===== src/rtl/prenc_reg.sv =====
// Registered priority encoder: index, valid flag and one-hot mask of the winning request bit.
// Latency: one cycle from the capturing clk edge to y/valid/onehot.
// No backpressure: en=0 freezes the output registers, and a is ignored while frozen.
module prenc_reg #(
    parameter int WIDTH = 8,
    parameter int IDX_W = $clog2(WIDTH)
) (
    input  logic             clk,
    input  logic             rst_n,
    input  logic             en,
    input  logic             lsb_pri,
    input  logic [WIDTH-1:0] a,
    output logic [IDX_W-1:0] y,
    output logic             valid,
    output logic [WIDTH-1:0] onehot
);

    logic [IDX_W-1:0] win_idx;
    logic             win_vld;
    logic [WIDTH-1:0] win_mask;

    // Scan upward for MSB priority and downward for LSB priority.
    // The last set bit visited in either scan is the winner.
    always_comb begin
        win_idx = '0;
        win_vld = 1'b0;
        if (lsb_pri) begin
            for (int i = WIDTH - 1; i >= 0; i--) begin
                if (a[i]) begin
                    win_idx = IDX_W'(i);
                    win_vld = 1'b1;
                end
            end
        end else begin
            for (int i = 0; i < WIDTH; i++) begin
                if (a[i]) begin
                    win_idx = IDX_W'(i);
                    win_vld = 1'b1;
                end
            end
        end
        win_mask = win_vld ? (WIDTH'(1) << win_idx) : '0;
    end

    always_ff @(posedge clk or negedge rst_n) begin
        if (!rst_n) begin
            y      <= '0;
            valid  <= 1'b0;
            onehot <= '0;
        end else if (en) begin
            y      <= win_idx;
            valid  <= win_vld;
            onehot <= win_mask;
        end
    end

endmodule


===== config.mk =====
export PLATFORM = ihp-sg13g2
export DESIGN_NAME = prenc_reg
export DESIGN_NICKNAME = d
export VERILOG_FILES = /design/src/rtl/prenc_reg.sv
export SDC_FILE = /design/constraint.sdc
export NUM_CORES = 1
export LEC_CHECK = 0
export ABC_AREA = 1
export BUFFER_PORTS_ARGS = -buffer_cell sg13g2_buf_2
export CAP_MARGIN = 5
export CORE_AREA = 25 25 88 91
export DETAILED_ROUTE_END_ITERATION = 16
export DIE_AREA = 0 0 113 116
export GPL_TIMING_DRIVEN = 0
export SYNTH_ARGS = -nofsm -noshare
export SYNTH_HDL_FRONTEND = slang
export SYNTH_SLANG_ARGS = --single-unit

===== constraint.sdc =====
create_clock -name clk -period 0.8 [get_ports clk]
set_input_delay 0.16 -clock clk [delete_from_list [all_inputs] [get_ports clk]]
set_output_delay 0.16 -clock clk [all_outputs]
set_load 0.02 [all_outputs]

Yosys cells after proc, flatten, opt, wreduce, memory -nomap -nowiden

Cells that the tools add are included.
Widths: inputs -> output; s select.

$add $sub $neg: 0
Multipliers: 0
Divide/modulo/power cells: 0
Magnitude comparators: 0
Eq/ne operators: 0
Shifts and indexed selects: 1
Muxes and demuxes: 34
Bitwise operators: 0
Reductions and logical operators: 0

Operators by type and width:

| cell                | number |
|---|---|
| $mux 3              | 15 |
| $mux 1              | 18 |
| $mux 8              | 1 |
| $shl 1x3->8 const A | 1 |

Register bits: 12
Latch bits: 0
RAM bits: 0
Memory bits (read-only): 0
Memories kept: 0

Logic depth before layout (Yosys ltp)

Gate-level depths: netlist of run 1.

Depth in word-level cells: 11
Depth in mapped cells: 11
Depth with buffers taken out: 11

Worst setup path before layout of run 1

No wires, ideal clock.

Path type: input-to-reg
From: in a[1]
To: reg onehot[4]
Setup time: 0.118 ns
Data arrival time: 0.647 ns
Required time: 0.682 ns
Slack: 0.034 ns
Cell stages on the path: 6
Path through: nor2_2 nor2b_2 nor2_2 nor3_2 nand4_1 nand2_1

Longest elaborated chain between the ends: 10

Ends and longest elaborated chain:

| item                 | line | text |
|---|---|---|
| from (decl)          | 12   | `input logic [WIDTH-1:0] a,` |
| $mux 1               | 36   | `if (a[i]) begin` |
| $mux 3 (6 in a row)  | 36   |  |
| $mux 3               | 27   | `if (lsb_pri) begin` |
| $shl 1x3->8          | 42   | `win_mask = win_vld ? (WIDTH'(1) << win_idx) : '0;` |
| $mux 8 *             | 42   |  |
| to (signal assigned) | 53   | `onehot <= win_mask;` |
| to (decl)            | 15   | `output logic [WIDTH-1:0] onehot` |

Mark *: on every way between the ends. The rest lies on a longest branch, timed or not.
A chain may end at the register's enable or synchronous reset.

Worst setup path after layout of run 1

From: in a[3]
To: reg onehot[6]

Longest elaborated chain between the ends: 8

Ends and longest elaborated chain:

| item                | line |
|---|---|
| $mux 3 (5 in a row) | 36 |
| $mux 3              | 27 |
| $shl 1x3->8         | 42 |
| $mux 8 *            | 42 |

Marks and branches as above.

==> results of run 1 <==
sequential cells by signal, summed over array words and instances (netlist names):
name    flops
valid       1
y           3
onehot      8
cell families (layout without fill, tap and decap cells):
group | count (synthesis) | count (layout) | share of synthesized area
AND/OR/NAND/NOR | 56 | 56 | 0.392
AO/OA/AOI/OAI | 7 | 7 | 0.0581
flip-flops | 12 | 12 | 0.483
buffers and inverters | 13 | 45 | 0.0671
timing repair:
item | 4_1_cts | 5_1_grt
setup endpoints to repair | 0 | 6
setup buffers | 0 | 3
endpoints found under the hold margin | 0 | 0
resized for setup | 0 | 12
per-stage QoR:
step	hold slack, ns	TNS, ns
final	0.171	0
after global routing	0.156	0
after CTS	0.166	0
after detailed placement	0.285	-1.22
after global placement	0.281	-0.980
after floorplan	0.234	0
cell type report:
type                       count  area (um2)  area share
clock buffer                   3        27.2      0.0175
inverter                      12        79.8      0.0513
sequential                    12         588       0.378
timing repair buffer          29         285       0.183
buffer                         1        7.26     0.00466
multi-input combinational     63         570       0.366
critical path: cells and delay by family:
kind	cells	cell delay (ns)
buffers and inverters	3	0.18
and+or+nand+nor	8	0.48
final timing paths:
check,slack [ns],endpoint,cells after the start
max in group asynchronous,0.36,onehot[1],2
max,0.05,onehot[6],11
min in group asynchronous,0.31,y[1],2
max reg2reg,0.36,y[0],2
min reg2reg,0.29,onehot[6],2
min,0.17,y[0],2
power by group through the flow:
| stage | clock, W | sequential, W | combinational, W |
|---|---|---|---|
| finish | 0.000191 | 0.000874 | 0.000218 |
| global route | 0.000230 | 0.000875 | 0.000243 |
| CTS | 0.000199 | 0.000875 | 0.000204 |
| detailed placement | 0 | 0.000889 | 0.000203 |
| global placement | 0 | 0.000888 | 0.000196 |
| floorplan | 0 | 0.000915 | 0.0000819 |
placed cells by master, fill, tap and decap left out, drive strengths merged:
cell / synthesis / final
nand2b: 1 / 1
nand2: 36 / 36
nor2: 9 / 9
nand3: 4 / 4
o21ai: 4 / 4
nand4: 4 / 4
buf: 1 / 33
a21o: 2 / 2
nor2b: 1 / 1
dfrbpq: 12 / 12
a21oi: 1 / 1
nor3: 1 / 1
inv: 12 / 12
Yosys cell counts, types with 2 or more instances:
library cell / instances / share of area
a21o_1: 2 / 0.021
dfrbpq_1: 12 / 0.48
nand3_1: 4 / 0.030
nor2_2: 4 / 0.036
nand2_1: 31 / 0.18
nor2_1: 5 / 0.030
nand4_1: 4 / 0.036
inv_2: 2 / 0.012
o21ai_1: 4 / 0.030
nand2_2: 5 / 0.045
inv_1: 9 / 0.040
per-layer routing:
metal / vias up / GRT usage / wire, um
Metal1: 348 / - / -
Metal2: 258 / 0.0608 / 1220
Metal3: 8 / 0.0462 / 1230
Metal4: 0 / 0 / 56
Metal5: - / 0 / 0
==> flow_summary.html, run 1 <==
<table>
<tr><th>Metric</th><th>Value</th></tr>
<tr><th colspan="2">Timing</th></tr>
<tr><td>Pins over their fanout limit</td><td>0</td></tr>
<tr><td>Relative slew slack</td><td>0.910</td></tr>
<tr><td>Worst Skew</td><td>0 ns</td></tr>
<tr><td>Achievable frequency</td><td>1.33 GHz</td></tr>
<tr><td>Final worst path period share</td><td>0.943</td></tr>
<tr><td>Number of slew-limit violations in the final report</td><td>0</td></tr>
<tr><td>RSZ-0062 raised after global routing</td><td>no</td></tr>
<tr><td>Slew @ Worst Pin</td><td>0.226 ns</td></tr>
<tr><td>Time the worst path needs with I/O delays and setup</td><td>0.755 ns</td></tr>
<tr><td>Setup-violating endpoint count in the final report</td><td>0</td></tr>
<tr><td>Setup slack after layout</td><td>0.0454 ns</td></tr>
<tr><td>Final Hold Vio Count</td><td>0</td></tr>
<tr><th colspan="2">Yosys</th></tr>
<tr><td>Total number of yosys warnings</td><td>1</td></tr>
<tr><td>Primary FF master, synth</td><td>dfrbpq_1</td></tr>
<tr><td>Count of unique library cells instantiated by Yosys</td><td>17</td></tr>
<tr><td>Average footprint of a synthesized cell</td><td>13.8 um2</td></tr>
<tr><td>Sequential share of the synthesized area</td><td>0.483</td></tr>
<tr><td>Net count after synthesis</td><td>100</td></tr>
<tr><td>Gate Count Post-Synth</td><td>88</td></tr>
<tr><td>Post-synthesis register bit count</td><td>12</td></tr>
<tr><td>Mapped cell area</td><td>1220 um2</td></tr>
<tr><th colspan="2">GRT</th></tr>
<tr><td>First-pass GRT wire length</td><td>roughly 3.7 mm</td></tr>
<tr><td>Number of antenna violations at the first check in global routing</td><td>0</td></tr>
<tr><td>Vias in the first global route</td><td>between 600 and 700</td></tr>
<tr><td>Largest net degree at the start of global routing</td><td>9</td></tr>
<tr><td>GRT overflow</td><td>0</td></tr>
<tr><td>Global-route total usage across every layer</td><td>0.0265</td></tr>
<tr><th colspan="2">Floorplanning</th></tr>
<tr><td>Horizontal extent of the die</td><td>between 100 and 150 um</td></tr>
<tr><td>Number of placement rows</td><td>17</td></tr>
<tr><td>Placeable Area</td><td>roughly 4000 um2</td></tr>
<tr><td>Tapcells inserted</td><td>0</td></tr>
<tr><td>Starting density of the core</td><td>0.304</td></tr>
<tr><td>Die Footprint</td><td>between 10000 and 15000 um2</td></tr>
<tr><td>Top-level I/O count</td><td>24</td></tr>
<tr><td>Chip Height</td><td>~120 um</td></tr>
<tr><th colspan="2">Place</th></tr>
<tr><td>Post-placement cell count</td><td>114</td></tr>
<tr><td>DP HPWL</td><td>2.13 mm</td></tr>
<tr><td>Final weighted congestion of routability-driven global placement</td><td>just over 0.5</td></tr>
<tr><td>Area post-placement</td><td>1450 um2</td></tr>
<tr><td>Post-Place Worst Slack</td><td>-0.161 ns</td></tr>
<tr><td>Port Buf Inserts</td><td>23</td></tr>
<tr><th colspan="2">Critical path</th></tr>
<tr><td>Nature of the critical path startpoint</td><td>primary input</td></tr>
<tr><td>CP max FO</td><td>4</td></tr>
<tr><td>Series of cell instances along the critical path</td><td>buf_2 &gt; inv_4 &gt; nand2_2 &gt; nand2_2 &gt; nand2_2 &gt; nand2_2 &gt; nand2b_1 &gt; nand2_2 &gt; buf_2 &gt; nand4_1 &gt; nand2_1</td></tr>
<tr><td>Setup CP Type</td><td>in2reg</td></tr>
<tr><td>Required time at the endpoint of the critical path</td><td>0.86 ns</td></tr>
<tr><td>Slowest stage delay, CP</td><td>roughly 0.12 ns</td></tr>
<tr><td>Slowest stage cell, crit path</td><td>nand4_1</td></tr>
<tr><td>Worst Setup End Kind</td><td>flip-flop</td></tr>
<tr><td>Data arrival, critical path</td><td>0.81 ns</td></tr>
<tr><td>Worst R2R Start</td><td>y[0]</td></tr>
<tr><td>Startpoint of the worst setup timing path</td><td>a[3]</td></tr>
<tr><td>Most repeated library cell on the critical path</td><td>nand2_2</td></tr>
<tr><th colspan="2">Final layout</th></tr>
<tr><td>Layout Utilization</td><td>0.388</td></tr>
<tr><td>Fraction of final layout cells with drive strength greater than 1</td><td>0.408</td></tr>
<tr><td>Post-synthesis to final-layout area growth</td><td>27.9%</td></tr>
<tr><td># diodes</td><td>0</td></tr>
<tr><td>Final cell count without fillers</td><td>120</td></tr>
<tr><td>Layout Nets</td><td>between 100 and 150</td></tr>
<tr><td>Cell area after layout</td><td>1560 um2</td></tr>
<tr><td>Total of fill cells in the finished design</td><td>278</td></tr>
<tr><th colspan="2">Routing</th></tr>
<tr><td>Detailed-route wire length</td><td>2.51 mm</td></tr>
<tr><td>Total via count in the routed design</td><td>614</td></tr>
<tr><td>Violation count after the first detailed-routing iteration</td><td>49</td></tr>
<tr><td>Average detailed-routed wire length per instance</td><td>20.9 um</td></tr>
<tr><td># DRC</td><td>0</td></tr>
<tr><td>Antenna-violating nets left</td><td>0</td></tr>
<tr><td>Number of iterations in the first detailed-routing pass</td><td>4</td></tr>
<tr><td>Vias per std cell</td><td>5.12</td></tr>
<tr><th colspan="2">Status</th></tr>
<tr><td>Run status</td><td>finished, final reports clean</td></tr>
<tr><th colspan="2">Power</th></tr>
<tr><td>Leak Pwr</td><td>158 nW</td></tr>
<tr><td>Part of the power in the clock network</td><td>0.149</td></tr>
<tr><td>Switching portion of total power</td><td>0.201</td></tr>
<tr><td>Pint</td><td>0.00103 W</td></tr>
<tr><td>Sequential Power Share</td><td>0.681</td></tr>
<tr><td>Switching power total</td><td>0.000258 W</td></tr>
<tr><td>Proportion of power drawn by combinational gates</td><td>0.170</td></tr>
<tr><td>IR Drop Worst-Case VDD</td><td>1.90 mV</td></tr>
<tr><td>Power, Total</td><td>between 0.001 and 0.0015 W</td></tr>
<tr><td>Pwr Density</td><td>825 nW/um2</td></tr>
<tr><th colspan="2">CTS</th></tr>
<tr><td>Root buffer cell</td><td>buf_2</td></tr>
<tr><td>Clk sink count</td><td>12</td></tr>
<tr><td>Clock insertion delay at the later pin of the skew report</td><td>0.17 ns</td></tr>
<tr><td>Largest buffer count on any clock path</td><td>2</td></tr>
<tr><td>Clock tree from TritonCTS</td><td>done</td></tr>
<tr><td>CTS H-Tree Depth</td><td>1</td></tr>
<tr><td>Clock-pin slew on the worst setup and hold paths</td><td>0.06 ns</td></tr>
<tr><td>Hold-fix buffers at CTS</td><td>0</td></tr>
<tr><td>Number of clock buffers inserted by TritonCTS</td><td>3</td></tr>
<tr><th colspan="2">Min path</th></tr>
<tr><td>Worst min-delay path class</td><td>in2reg</td></tr>
<tr><td>HP Start</td><td>en</td></tr>
<tr><th colspan="2">Run</th></tr>
<tr><td>Max-cap viol count</td><td>0</td></tr>
</table>
No activity file was read; power rests on OpenSTA's default activity.
==> run 2: changes to the inputs <==
==> constraint.sdc (replaced) <==
create_clock -name clk -period 0.9 [get_ports clk]
set_input_delay 0.18 -clock clk [delete_from_list [all_inputs] [get_ports clk]]
set_output_delay 0.18 -clock clk [all_outputs]
set_load 0.02 [all_outputs]
==> flow_summary.html, run 2 (synthesized netlist as in run 1, its figures left out) <==
<table>
<tr><th>Metric</th><th>Value</th></tr>
<tr><th colspan="2">Status</th></tr>
<tr><td>Run status</td><td>finished, final reports clean</td></tr>
<tr><th colspan="2">Critical path</th></tr>
<tr><td>Required time at the endpoint of the critical path</td><td>0.96 ns (+0.10 ns)</td></tr>
<tr><td>CP max FO</td><td>5 (+1)</td></tr>
<tr><td>Number of cells traversed by the worst register-to-register path</td><td>2 (unchanged)</td></tr>
<tr><td>Data arrival, critical path</td><td>0.85 ns (+0.04 ns)</td></tr>
<tr><td>Worst Setup End Kind</td><td>flip-flop</td></tr>
<tr><td>Worst R2R Start</td><td>y[0]</td></tr>
<tr><td>Setup CP Type</td><td>in2reg</td></tr>
<tr><td>Nature of the critical path startpoint</td><td>primary input</td></tr>
<tr><td>Worst-case register-to-register setup slack</td><td>0.46 ns (+0.10 ns)</td></tr>
<tr><td>Reg-to-Reg End</td><td>y[0]</td></tr>
<tr><th colspan="2">Floorplanning</th></tr>
<tr><td>Number of placement rows</td><td>17 (unchanged)</td></tr>
<tr><td>Horizontal extent of the die</td><td>113 um (unchanged)</td></tr>
<tr><td>Chip Height</td><td>116 um (unchanged)</td></tr>
<tr><td>Starting density of the core</td><td>0.304 (unchanged)</td></tr>
<tr><td>Die Footprint</td><td>13100 um2 (unchanged)</td></tr>
<tr><td>Placeable Area</td><td>4010 um2 (unchanged)</td></tr>
<tr><td>Tapcells inserted</td><td>0 (unchanged)</td></tr>
<tr><td>Top-level I/O count</td><td>24 (unchanged)</td></tr>
<tr><th colspan="2">Routing</th></tr>
<tr><td>Average detailed-routed wire length per instance</td><td>21.1 um (+1.3%)</td></tr>
<tr><td>Detailed-route wire length</td><td>2.47 mm (-1.3%)</td></tr>
<tr><td>Violation count after the first detailed-routing iteration</td><td>40 (-18%)</td></tr>
<tr><td>Routed length on Metal3</td><td>1.25 mm (+0.97%)</td></tr>
<tr><td>Antenna-violating nets left</td><td>0 (unchanged)</td></tr>
<tr><td>Total via count in the routed design</td><td>602 (-2.0%)</td></tr>
<tr><td>Vias per std cell</td><td>5.15 (+0.56%)</td></tr>
<tr><td>Number of iterations in the first detailed-routing pass</td><td>4 (unchanged)</td></tr>
<tr><td># DRC</td><td>0 (unchanged)</td></tr>
<tr><td>Routed Metal4 length</td><td>22 um (-61%)</td></tr>
<tr><td>Metal2 routed wirelength after detailed routing</td><td>1.21 mm (-0.82%)</td></tr>
<tr><th colspan="2">Power</th></tr>
<tr><td>Proportion of power drawn by combinational gates</td><td>0.158 (-0.012)</td></tr>
<tr><td>Pint</td><td>0.000899 W (-12%)</td></tr>
<tr><td>Switching power total</td><td>0.000226 W (-12%)</td></tr>
<tr><td>Sequential Power Share</td><td>0.690 (+0.009)</td></tr>
<tr><td>Part of the power in the clock network</td><td>0.152 (+0.003)</td></tr>
<tr><td>Power, Total</td><td>0.00113 W (-12%)</td></tr>
<tr><td>Leak Pwr</td><td>162 nW (+2.9%)</td></tr>
<tr><td>Pwr Density</td><td>763 nW/um2 (-7.4%)</td></tr>
<tr><td>IR Drop Worst-Case VDD</td><td>1.69 mV (-11%)</td></tr>
<tr><td>Switching portion of total power</td><td>0.201 (about the same)</td></tr>
<tr><th colspan="2">Timing</th></tr>
<tr><td>Achievable frequency</td><td>1.27 GHz</td></tr>
<tr><td>Setup slack after layout</td><td>0.111 ns (+0.0657 ns)</td></tr>
<tr><td>Worst Hold Slack</td><td>0.191 ns (+0.0194 ns)</td></tr>
<tr><td>RSZ-0062 raised after global routing</td><td>no</td></tr>
<tr><td>Time the worst path needs with I/O delays and setup</td><td>0.789 ns</td></tr>
<tr><td>Relative slew slack</td><td>0.910 (about the same)</td></tr>
<tr><td>Final worst path period share</td><td>0.877</td></tr>
<tr><td>Worst Skew</td><td>0 ns (unchanged)</td></tr>
<tr><td>Final Hold Vio Count</td><td>0 (unchanged)</td></tr>
<tr><td>Slew @ Worst Pin</td><td>0.225 ns (-0.000905 ns)</td></tr>
<tr><td>Number of slew-limit violations in the final report</td><td>0 (unchanged)</td></tr>
<tr><td>Setup-violating endpoint count in the final report</td><td>0 (unchanged)</td></tr>
<tr><td>Pins over their fanout limit</td><td>0 (unchanged)</td></tr>
<tr><th colspan="2">Min path</th></tr>
<tr><td>HP Start</td><td>en</td></tr>
<tr><td>Instance count along the most critical hold path</td><td>2 (unchanged)</td></tr>
<tr><td>Worst min-delay path class</td><td>in2reg</td></tr>
<tr><td>Endpoint, Worst Hold</td><td>y[0]</td></tr>
<tr><th colspan="2">GRT</th></tr>
<tr><td>Largest net degree at the start of global routing</td><td>9 (unchanged)</td></tr>
<tr><td>Number of antenna violations at the first check in global routing</td><td>0 (unchanged)</td></tr>
<tr><td>GRT overflow</td><td>0 (unchanged)</td></tr>
<tr><td>Global-route total usage across every layer</td><td>0.0265 (unchanged)</td></tr>
<tr><td>Vias in the first global route</td><td>634 (unchanged)</td></tr>
<tr><td>First-pass GRT wire length</td><td>3.72 mm (unchanged)</td></tr>
<tr><th colspan="2">Place</th></tr>
<tr><td>DP HPWL</td><td>2.13 mm (unchanged)</td></tr>
<tr><td>Area post-placement</td><td>1450 um2 (unchanged)</td></tr>
<tr><td>Port Buf Inserts</td><td>23 (unchanged)</td></tr>
<tr><td>Post-Place Worst Slack</td><td>-0.0807 ns (+0.0800 ns)</td></tr>
<tr><td>Final weighted congestion of routability-driven global placement</td><td>0.503 (unchanged)</td></tr>
<tr><td>Post-placement cell count</td><td>114 (unchanged)</td></tr>
<tr><th colspan="2">Final layout</th></tr>
<tr><td>Flip-flop count of the largest register, all copies and words added</td><td>8 (unchanged)</td></tr>
<tr><td>Commonest cells after routing, fill and taps aside</td><td>nand2_1 (31), buf_2 (26), dfrbpq_1 (12), inv_1 (9)</td></tr>
<tr><td>Post-synthesis to final-layout area growth</td><td>21.2%</td></tr>
<tr><td>Largest registers</td><td>onehot x8, y x3, valid x1</td></tr>
<tr><td>Fraction of final layout cells with drive strength greater than 1</td><td>0.342 (-0.0665)</td></tr>
<tr><td>Final cell count without fillers</td><td>117 (-2.5%)</td></tr>
<tr><td># diodes</td><td>0 (unchanged)</td></tr>
<tr><td>Total of fill cells in the finished design</td><td>276 (-0.72%)</td></tr>
<tr><td>Cell area after layout</td><td>1480 um2 (-5.2%)</td></tr>
<tr><td>Layout Nets</td><td>131 (-2.2%)</td></tr>
<tr><td>Register with the highest flop count</td><td>onehot</td></tr>
<tr><td>Leading cell type in the layout, fill and taps excluded</td><td>nand2_1</td></tr>
<tr><th colspan="2">CTS</th></tr>
<tr><td>Post-cts gate resize count</td><td>0 (unchanged)</td></tr>
<tr><td>Clock tree from TritonCTS</td><td>done</td></tr>
<tr><td>Clock-pin slew on the worst setup and hold paths</td><td>0.07 ns (about the same)</td></tr>
<tr><td>Clk sink count</td><td>12 (unchanged)</td></tr>
<tr><td>Root buffer cell</td><td>buf_2</td></tr>
<tr><td>Post-CTS Repair Setup Buffers</td><td>0 (unchanged)</td></tr>
<tr><td>Largest buffer count on any clock path</td><td>2 (unchanged)</td></tr>
<tr><td>CTS H-Tree Depth</td><td>1 (unchanged)</td></tr>
<tr><td>Clock insertion delay at the later pin of the skew report</td><td>0.17 ns (about the same)</td></tr>
<tr><td>Hold-fix buffers at CTS</td><td>0 (unchanged)</td></tr>
<tr><td>Number of clock buffers inserted by TritonCTS</td><td>3 (unchanged)</td></tr>
<tr><th colspan="2">Run</th></tr>
<tr><td>Max-cap viol count</td><td>0 (unchanged)</td></tr>
</table>
-- run 2: changes by cell type in the layout (fill, tap and decap cells not counted), sizes merged --
cell / previous run / this run
buf: 33 / 30
-- run 2: cell type report --
| type | count | area (um2) | area share |
|---|---|---|---|
| plain buffers | 1 | 7.26 | 0.00492 |
| repair buffers | 26 | 230 | 0.156 |
| inverters | 12 | 74.4 | 0.0504 |
| clock buffers | 3 | 27.2 | 0.0185 |
| flip-flops and latches | 12 | 588 | 0.399 |
| multi-input cells | 63 | 548 | 0.371 |
-- run 2: per-stage QoR --
stage               utilization  TNS (ns)
floorplan                     -         0
global placement          0.356    -0.217
detailed placement        0.361    -0.451
CTS                       0.368         0
global route              0.368         0
finish                    0.368         0
-- run 2: metal layers --
layer,vias to the layer above,GRT usage,share of wire
Metal1,342,-,-
Metal2,256,0.0608,0.49
Metal3,4,0.0462,0.50
Metal4,0,0,0.0089
Metal5,-,0,0
-- run 2: power groups by stage --
stage               Sequential, W  Combinational (W)  Clock, W
floorplan                0.000814          0.0000728         0
global placement         0.000789           0.000174         0
detailed placement       0.000790           0.000181         0
CTS                      0.000777           0.000181  0.000177
global route             0.000778           0.000199  0.000204
finish                   0.000777           0.000177  0.000171
-- run 2: worst max-delay path by stage --
stage / startpoint / end / slack [ns]
floorplan: a[1] / onehot[4] / 0.11
global placement: a[1] / onehot[6] / -0.07
detailed placement: a[1] / onehot[6] / -0.08
CTS: a[1] / onehot[6] / 0.1
global route: en / onehot[2] / 0.04
finish: a[1] / onehot[6] / 0.11
-- run 2: critical path, stage by stage --
cell     delay, ns
buf_2         0.07
nor2_2        0.07
nor2b_2       0.13
nor2_2        0.05
nor3_2        0.15
nand4_1       0.16
nand2_1       0.05
==> run 3: changes to the inputs <==
--- a/config.mk
+++ b/config.mk
@@ -8,9 +8,9 @@
 export ABC_AREA = 1
 export BUFFER_PORTS_ARGS = -buffer_cell sg13g2_buf_2
 export CAP_MARGIN = 5
-export CORE_AREA = 25 25 88 91
+export CORE_AREA = 20 20 83 86
 export DETAILED_ROUTE_END_ITERATION = 16
-export DIE_AREA = 0 0 113 116
+export DIE_AREA = 0 0 103 106
 export GPL_TIMING_DRIVEN = 0
 export SYNTH_ARGS = -nofsm -noshare
 export SYNTH_HDL_FRONTEND = slang
==> flow_summary.html, run 3 (synthesized netlist as in run 1, its figures left out) <==
<table>
<tr><th>Metric</th><th>Value</th></tr>
<tr><th colspan="2">Power</th></tr>
<tr><td>Proportion of power drawn by combinational gates</td><td>0.157 (about the same)</td></tr>
<tr><td>Pwr Density</td><td>762 nW/um2 (-0.22%)</td></tr>
<tr><td>Pint</td><td>0.000899 W (about the same)</td></tr>
<tr><td>Switching portion of total power</td><td>0.199 (-0.00167)</td></tr>
<tr><td>Sequential Power Share</td><td>0.692 (+0.002)</td></tr>
<tr><td>Switching power total</td><td>0.000224 W (-1.0%)</td></tr>
<tr><td>IR Drop Worst-Case VDD</td><td>3.90 mV (+130%)</td></tr>
<tr><td>Leak Pwr</td><td>147 nW (-9.5%)</td></tr>
<tr><td>Part of the power in the clock network</td><td>0.151 (about the same)</td></tr>
<tr><th colspan="2">Routing</th></tr>
<tr><td>Number of iterations in the first detailed-routing pass</td><td>4 (unchanged)</td></tr>
<tr><td>Detailed-route wire length</td><td>2.41 mm (-2.5%)</td></tr>
<tr><td>Average detailed-routed wire length per instance</td><td>20.6 um (-2.5%)</td></tr>
<tr><td>Routed length on Metal3</td><td>896 um (-28%)</td></tr>
<tr><td>Vias per std cell</td><td>5.06 (-1.7%)</td></tr>
<tr><td>Routed Metal4 length</td><td>30 um (+36%)</td></tr>
<tr><td>Violation count after the first detailed-routing iteration</td><td>35 (-13%)</td></tr>
<tr><td>Metal2 routed wirelength after detailed routing</td><td>1.49 mm (+23%)</td></tr>
<tr><td>Antenna-violating nets left</td><td>0 (unchanged)</td></tr>
<tr><td>Total via count in the routed design</td><td>592 (-1.7%)</td></tr>
<tr><td># DRC</td><td>0 (unchanged)</td></tr>
<tr><th colspan="2">Final layout</th></tr>
<tr><td>Layout Nets</td><td>131 (unchanged)</td></tr>
<tr><td># diodes</td><td>0 (unchanged)</td></tr>
<tr><td>Cell area after layout</td><td>1480 um2 (unchanged)</td></tr>
<tr><td>Register with the highest flop count</td><td>onehot</td></tr>
<tr><td>Flip-flop count of the largest register, all copies and words added</td><td>8 (unchanged)</td></tr>
<tr><td>Leading cell type in the layout, fill and taps excluded</td><td>nand2_1</td></tr>
<tr><td>Final cell count without fillers</td><td>117 (unchanged)</td></tr>
<tr><td>Layout Utilization</td><td>0.391 (+0.0230)</td></tr>
<tr><td>Commonest cells after routing, fill and taps aside</td><td>nand2_1 (31), buf_2 (26), dfrbpq_1 (12), inv_1 (9)</td></tr>
<tr><td>Largest registers</td><td>onehot x8, y x3, valid x1</td></tr>
<tr><td>Fraction of final layout cells with drive strength greater than 1</td><td>0.342 (unchanged)</td></tr>
<tr><td>Post-synthesis to final-layout area growth</td><td>21.2% (unchanged)</td></tr>
<tr><th colspan="2">CTS</th></tr>
<tr><td>Clock tree from TritonCTS</td><td>done</td></tr>
<tr><td>Post-cts gate resize count</td><td>0 (unchanged)</td></tr>
<tr><td>Number of clock buffers inserted by TritonCTS</td><td>3 (unchanged)</td></tr>
<tr><td>Root buffer cell</td><td>buf_2</td></tr>
<tr><td>Post-CTS Repair Setup Buffers</td><td>0 (unchanged)</td></tr>
<tr><td>Clock insertion delay at the later pin of the skew report</td><td>0.16 ns (about the same)</td></tr>
<tr><td>Clk sink count</td><td>12 (unchanged)</td></tr>
<tr><td>Largest buffer count on any clock path</td><td>2 (unchanged)</td></tr>
<tr><td>Clock-pin slew on the worst setup and hold paths</td><td>0.06 ns (about the same)</td></tr>
<tr><td>CTS H-Tree Depth</td><td>1 (unchanged)</td></tr>
<tr><td>Hold-fix buffers at CTS</td><td>0 (unchanged)</td></tr>
<tr><th colspan="2">Timing</th></tr>
<tr><td>Time the worst path needs with I/O delays and setup</td><td>0.806 ns (+0.0169 ns)</td></tr>
<tr><td>Slew @ Worst Pin</td><td>0.235 ns (+0.00901 ns)</td></tr>
<tr><td>Final worst path period share</td><td>0.895 (+0.0188)</td></tr>
<tr><td>Fin Setup TNS</td><td>0 ns (unchanged)</td></tr>
<tr><td>Worst Skew</td><td>0 ns (unchanged)</td></tr>
<tr><td>Achievable frequency</td><td>1.24 GHz (-2.1%)</td></tr>
<tr><td>Pins over their fanout limit</td><td>0 (unchanged)</td></tr>
<tr><td>RSZ-0062 raised after global routing</td><td>no</td></tr>
<tr><td>Final Hold Vio Count</td><td>0 (unchanged)</td></tr>
<tr><td>Number of slew-limit violations in the final report</td><td>0 (unchanged)</td></tr>
<tr><td>Relative slew slack</td><td>0.906 (-0.00359)</td></tr>
<tr><td>Setup-violating endpoint count in the final report</td><td>0 (unchanged)</td></tr>
<tr><th colspan="2">Floorplanning</th></tr>
<tr><td>Die Footprint</td><td>10900 um2 (-17%)</td></tr>
<tr><td>Starting density of the core</td><td>0.323 (+0.0190)</td></tr>
<tr><td>Top-level I/O count</td><td>24 (unchanged)</td></tr>
<tr><td>Tapcells inserted</td><td>0 (unchanged)</td></tr>
<tr><td>Horizontal extent of the die</td><td>103 um (-8.8%)</td></tr>
<tr><td>Chip Height</td><td>106 um (-8.6%)</td></tr>
<tr><td>Placeable Area</td><td>3770 um2 (-5.9%)</td></tr>
<tr><td>Number of placement rows</td><td>16 (-1)</td></tr>
<tr><th colspan="2">Critical path</th></tr>
<tr><td>Required time at the endpoint of the critical path</td><td>0.95 ns (about the same)</td></tr>
<tr><td>Data arrival, critical path</td><td>0.86 ns (about the same)</td></tr>
<tr><td>CP max FO</td><td>8 (+3)</td></tr>
<tr><td>Nature of the critical path startpoint</td><td>primary input</td></tr>
<tr><td>Most repeated library cell on the critical path</td><td>buf_1</td></tr>
<tr><td>Setup CP Type</td><td>in2reg</td></tr>
<tr><td>Series of cell instances along the critical path</td><td>buf_2 &gt; inv_1 &gt; buf_1 &gt; buf_1 &gt; nor2_2 &gt; nand4_1 &gt; nand2_1</td></tr>
<tr><td>Number of cells traversed by the worst register-to-register path</td><td>2 (unchanged)</td></tr>
<tr><td>Worst Setup End Kind</td><td>flip-flop</td></tr>
<tr><td>Slowest stage delay, CP</td><td>0.15 ns (about the same)</td></tr>
<tr><td>Slowest stage cell, crit path</td><td>buf_1</td></tr>
<tr><th colspan="2">Place</th></tr>
<tr><td>Area post-placement</td><td>1450 um2 (unchanged)</td></tr>
<tr><td>DP HPWL</td><td>2.05 mm (-3.7%)</td></tr>
<tr><td>Post-placement cell count</td><td>114 (unchanged)</td></tr>
<tr><td>Final weighted congestion of routability-driven global placement</td><td>0.487 (-3.2%)</td></tr>
<tr><td>Port Buf Inserts</td><td>23 (unchanged)</td></tr>
<tr><th colspan="2">GRT</th></tr>
<tr><td>Vias in the first global route</td><td>618 (-2.5%)</td></tr>
<tr><td>Largest net degree at the start of global routing</td><td>9 (unchanged)</td></tr>
<tr><td>GRT overflow</td><td>0 (unchanged)</td></tr>
<tr><td>First-pass GRT wire length</td><td>3.93 mm (+5.8%)</td></tr>
<tr><td>Number of antenna violations at the first check in global routing</td><td>0 (unchanged)</td></tr>
<tr><td>Global-route total usage across every layer</td><td>0.0334 (+0.00697)</td></tr>
<tr><th colspan="2">Status</th></tr>
<tr><td>Run status</td><td>finished, final reports clean</td></tr>
<tr><th colspan="2">Run</th></tr>
<tr><td>Max-cap viol count</td><td>0 (unchanged)</td></tr>
<tr><th colspan="2">Min path</th></tr>
<tr><td>Instance count along the most critical hold path</td><td>2 (unchanged)</td></tr>
<tr><td>Worst min-delay path class</td><td>in2reg</td></tr>
</table>
[run 3: final cells by class]
| class | instances | area, um2 |
|---|---|---|
| sequential | 12 | 588 |
| multi-input combinational | 63 | 548 |
| timing repair buffer | 26 | 230 |
| inverter | 12 | 74.4 |
| clock buffer | 3 | 27.2 |
| buffer | 1 | 7.26 |
| fill | 259 | 2300 |
[run 3: worst paths after layout]
| check | from | to | slack [ns] |
|---|---|---|---|
| max in group asynchronous | rst_n | y[0] | 0.44 |
| setup reg to reg | y[0] | y[0] | 0.46 |
| setup / recovery | en | onehot[2] | 0.09 |
| hold reg to reg | valid | valid | 0.30 |
| min in group asynchronous | rst_n | onehot[6] | 0.32 |
| hold / removal | en | valid | 0.19 |
[run 3: layer usage]
metal | GRT usage | vias to the layer above | share of wire
Metal5 | 0 | - | 0
Metal3 | 0.0461 | 8 | 0.37
Metal1 | - | 343 | -
Metal4 | 0 | 0 | 0.012
Metal2 | 0.0952 | 241 | 0.62
[run 3: stage by stage]
step,hold slack (ns),setup WS [ns],total power [W]
final,0.189,0.0942,0.00112
after global routing,0.174,0.0152,0.00117
after CTS,0.181,0.102,0.00113
after detailed placement,0.284,-0.0761,0.000970
after global placement,0.280,-0.0580,0.000962
after floorplan,0.254,0.114,0.000887
[run 3: power by group through the flow]
| stage | combinational, W | clock, W | sequential [W] |
|---|---|---|---|
| 6_report | 0.000177 | 0.000169 | 0.000778 |
| 4_1_cts | 0.000180 | 0.000176 | 0.000778 |
| 3_3_place_gp | 0.000172 | 0 | 0.000789 |
| 3_5_place_dp | 0.000179 | 0 | 0.000791 |
| 5_1_grt | 0.000197 | 0.000192 | 0.000780 |
| 2_1_floorplan | 0.0000728 | 0 | 0.000814 |
[run 3: critical path, delay by kind of cell]
| kind | cells | cell delay [ns] |
|---|---|---|
| buffers and inverters | 4 | 0.39 |
| AND/OR/NAND/NOR | 3 | 0.29 |
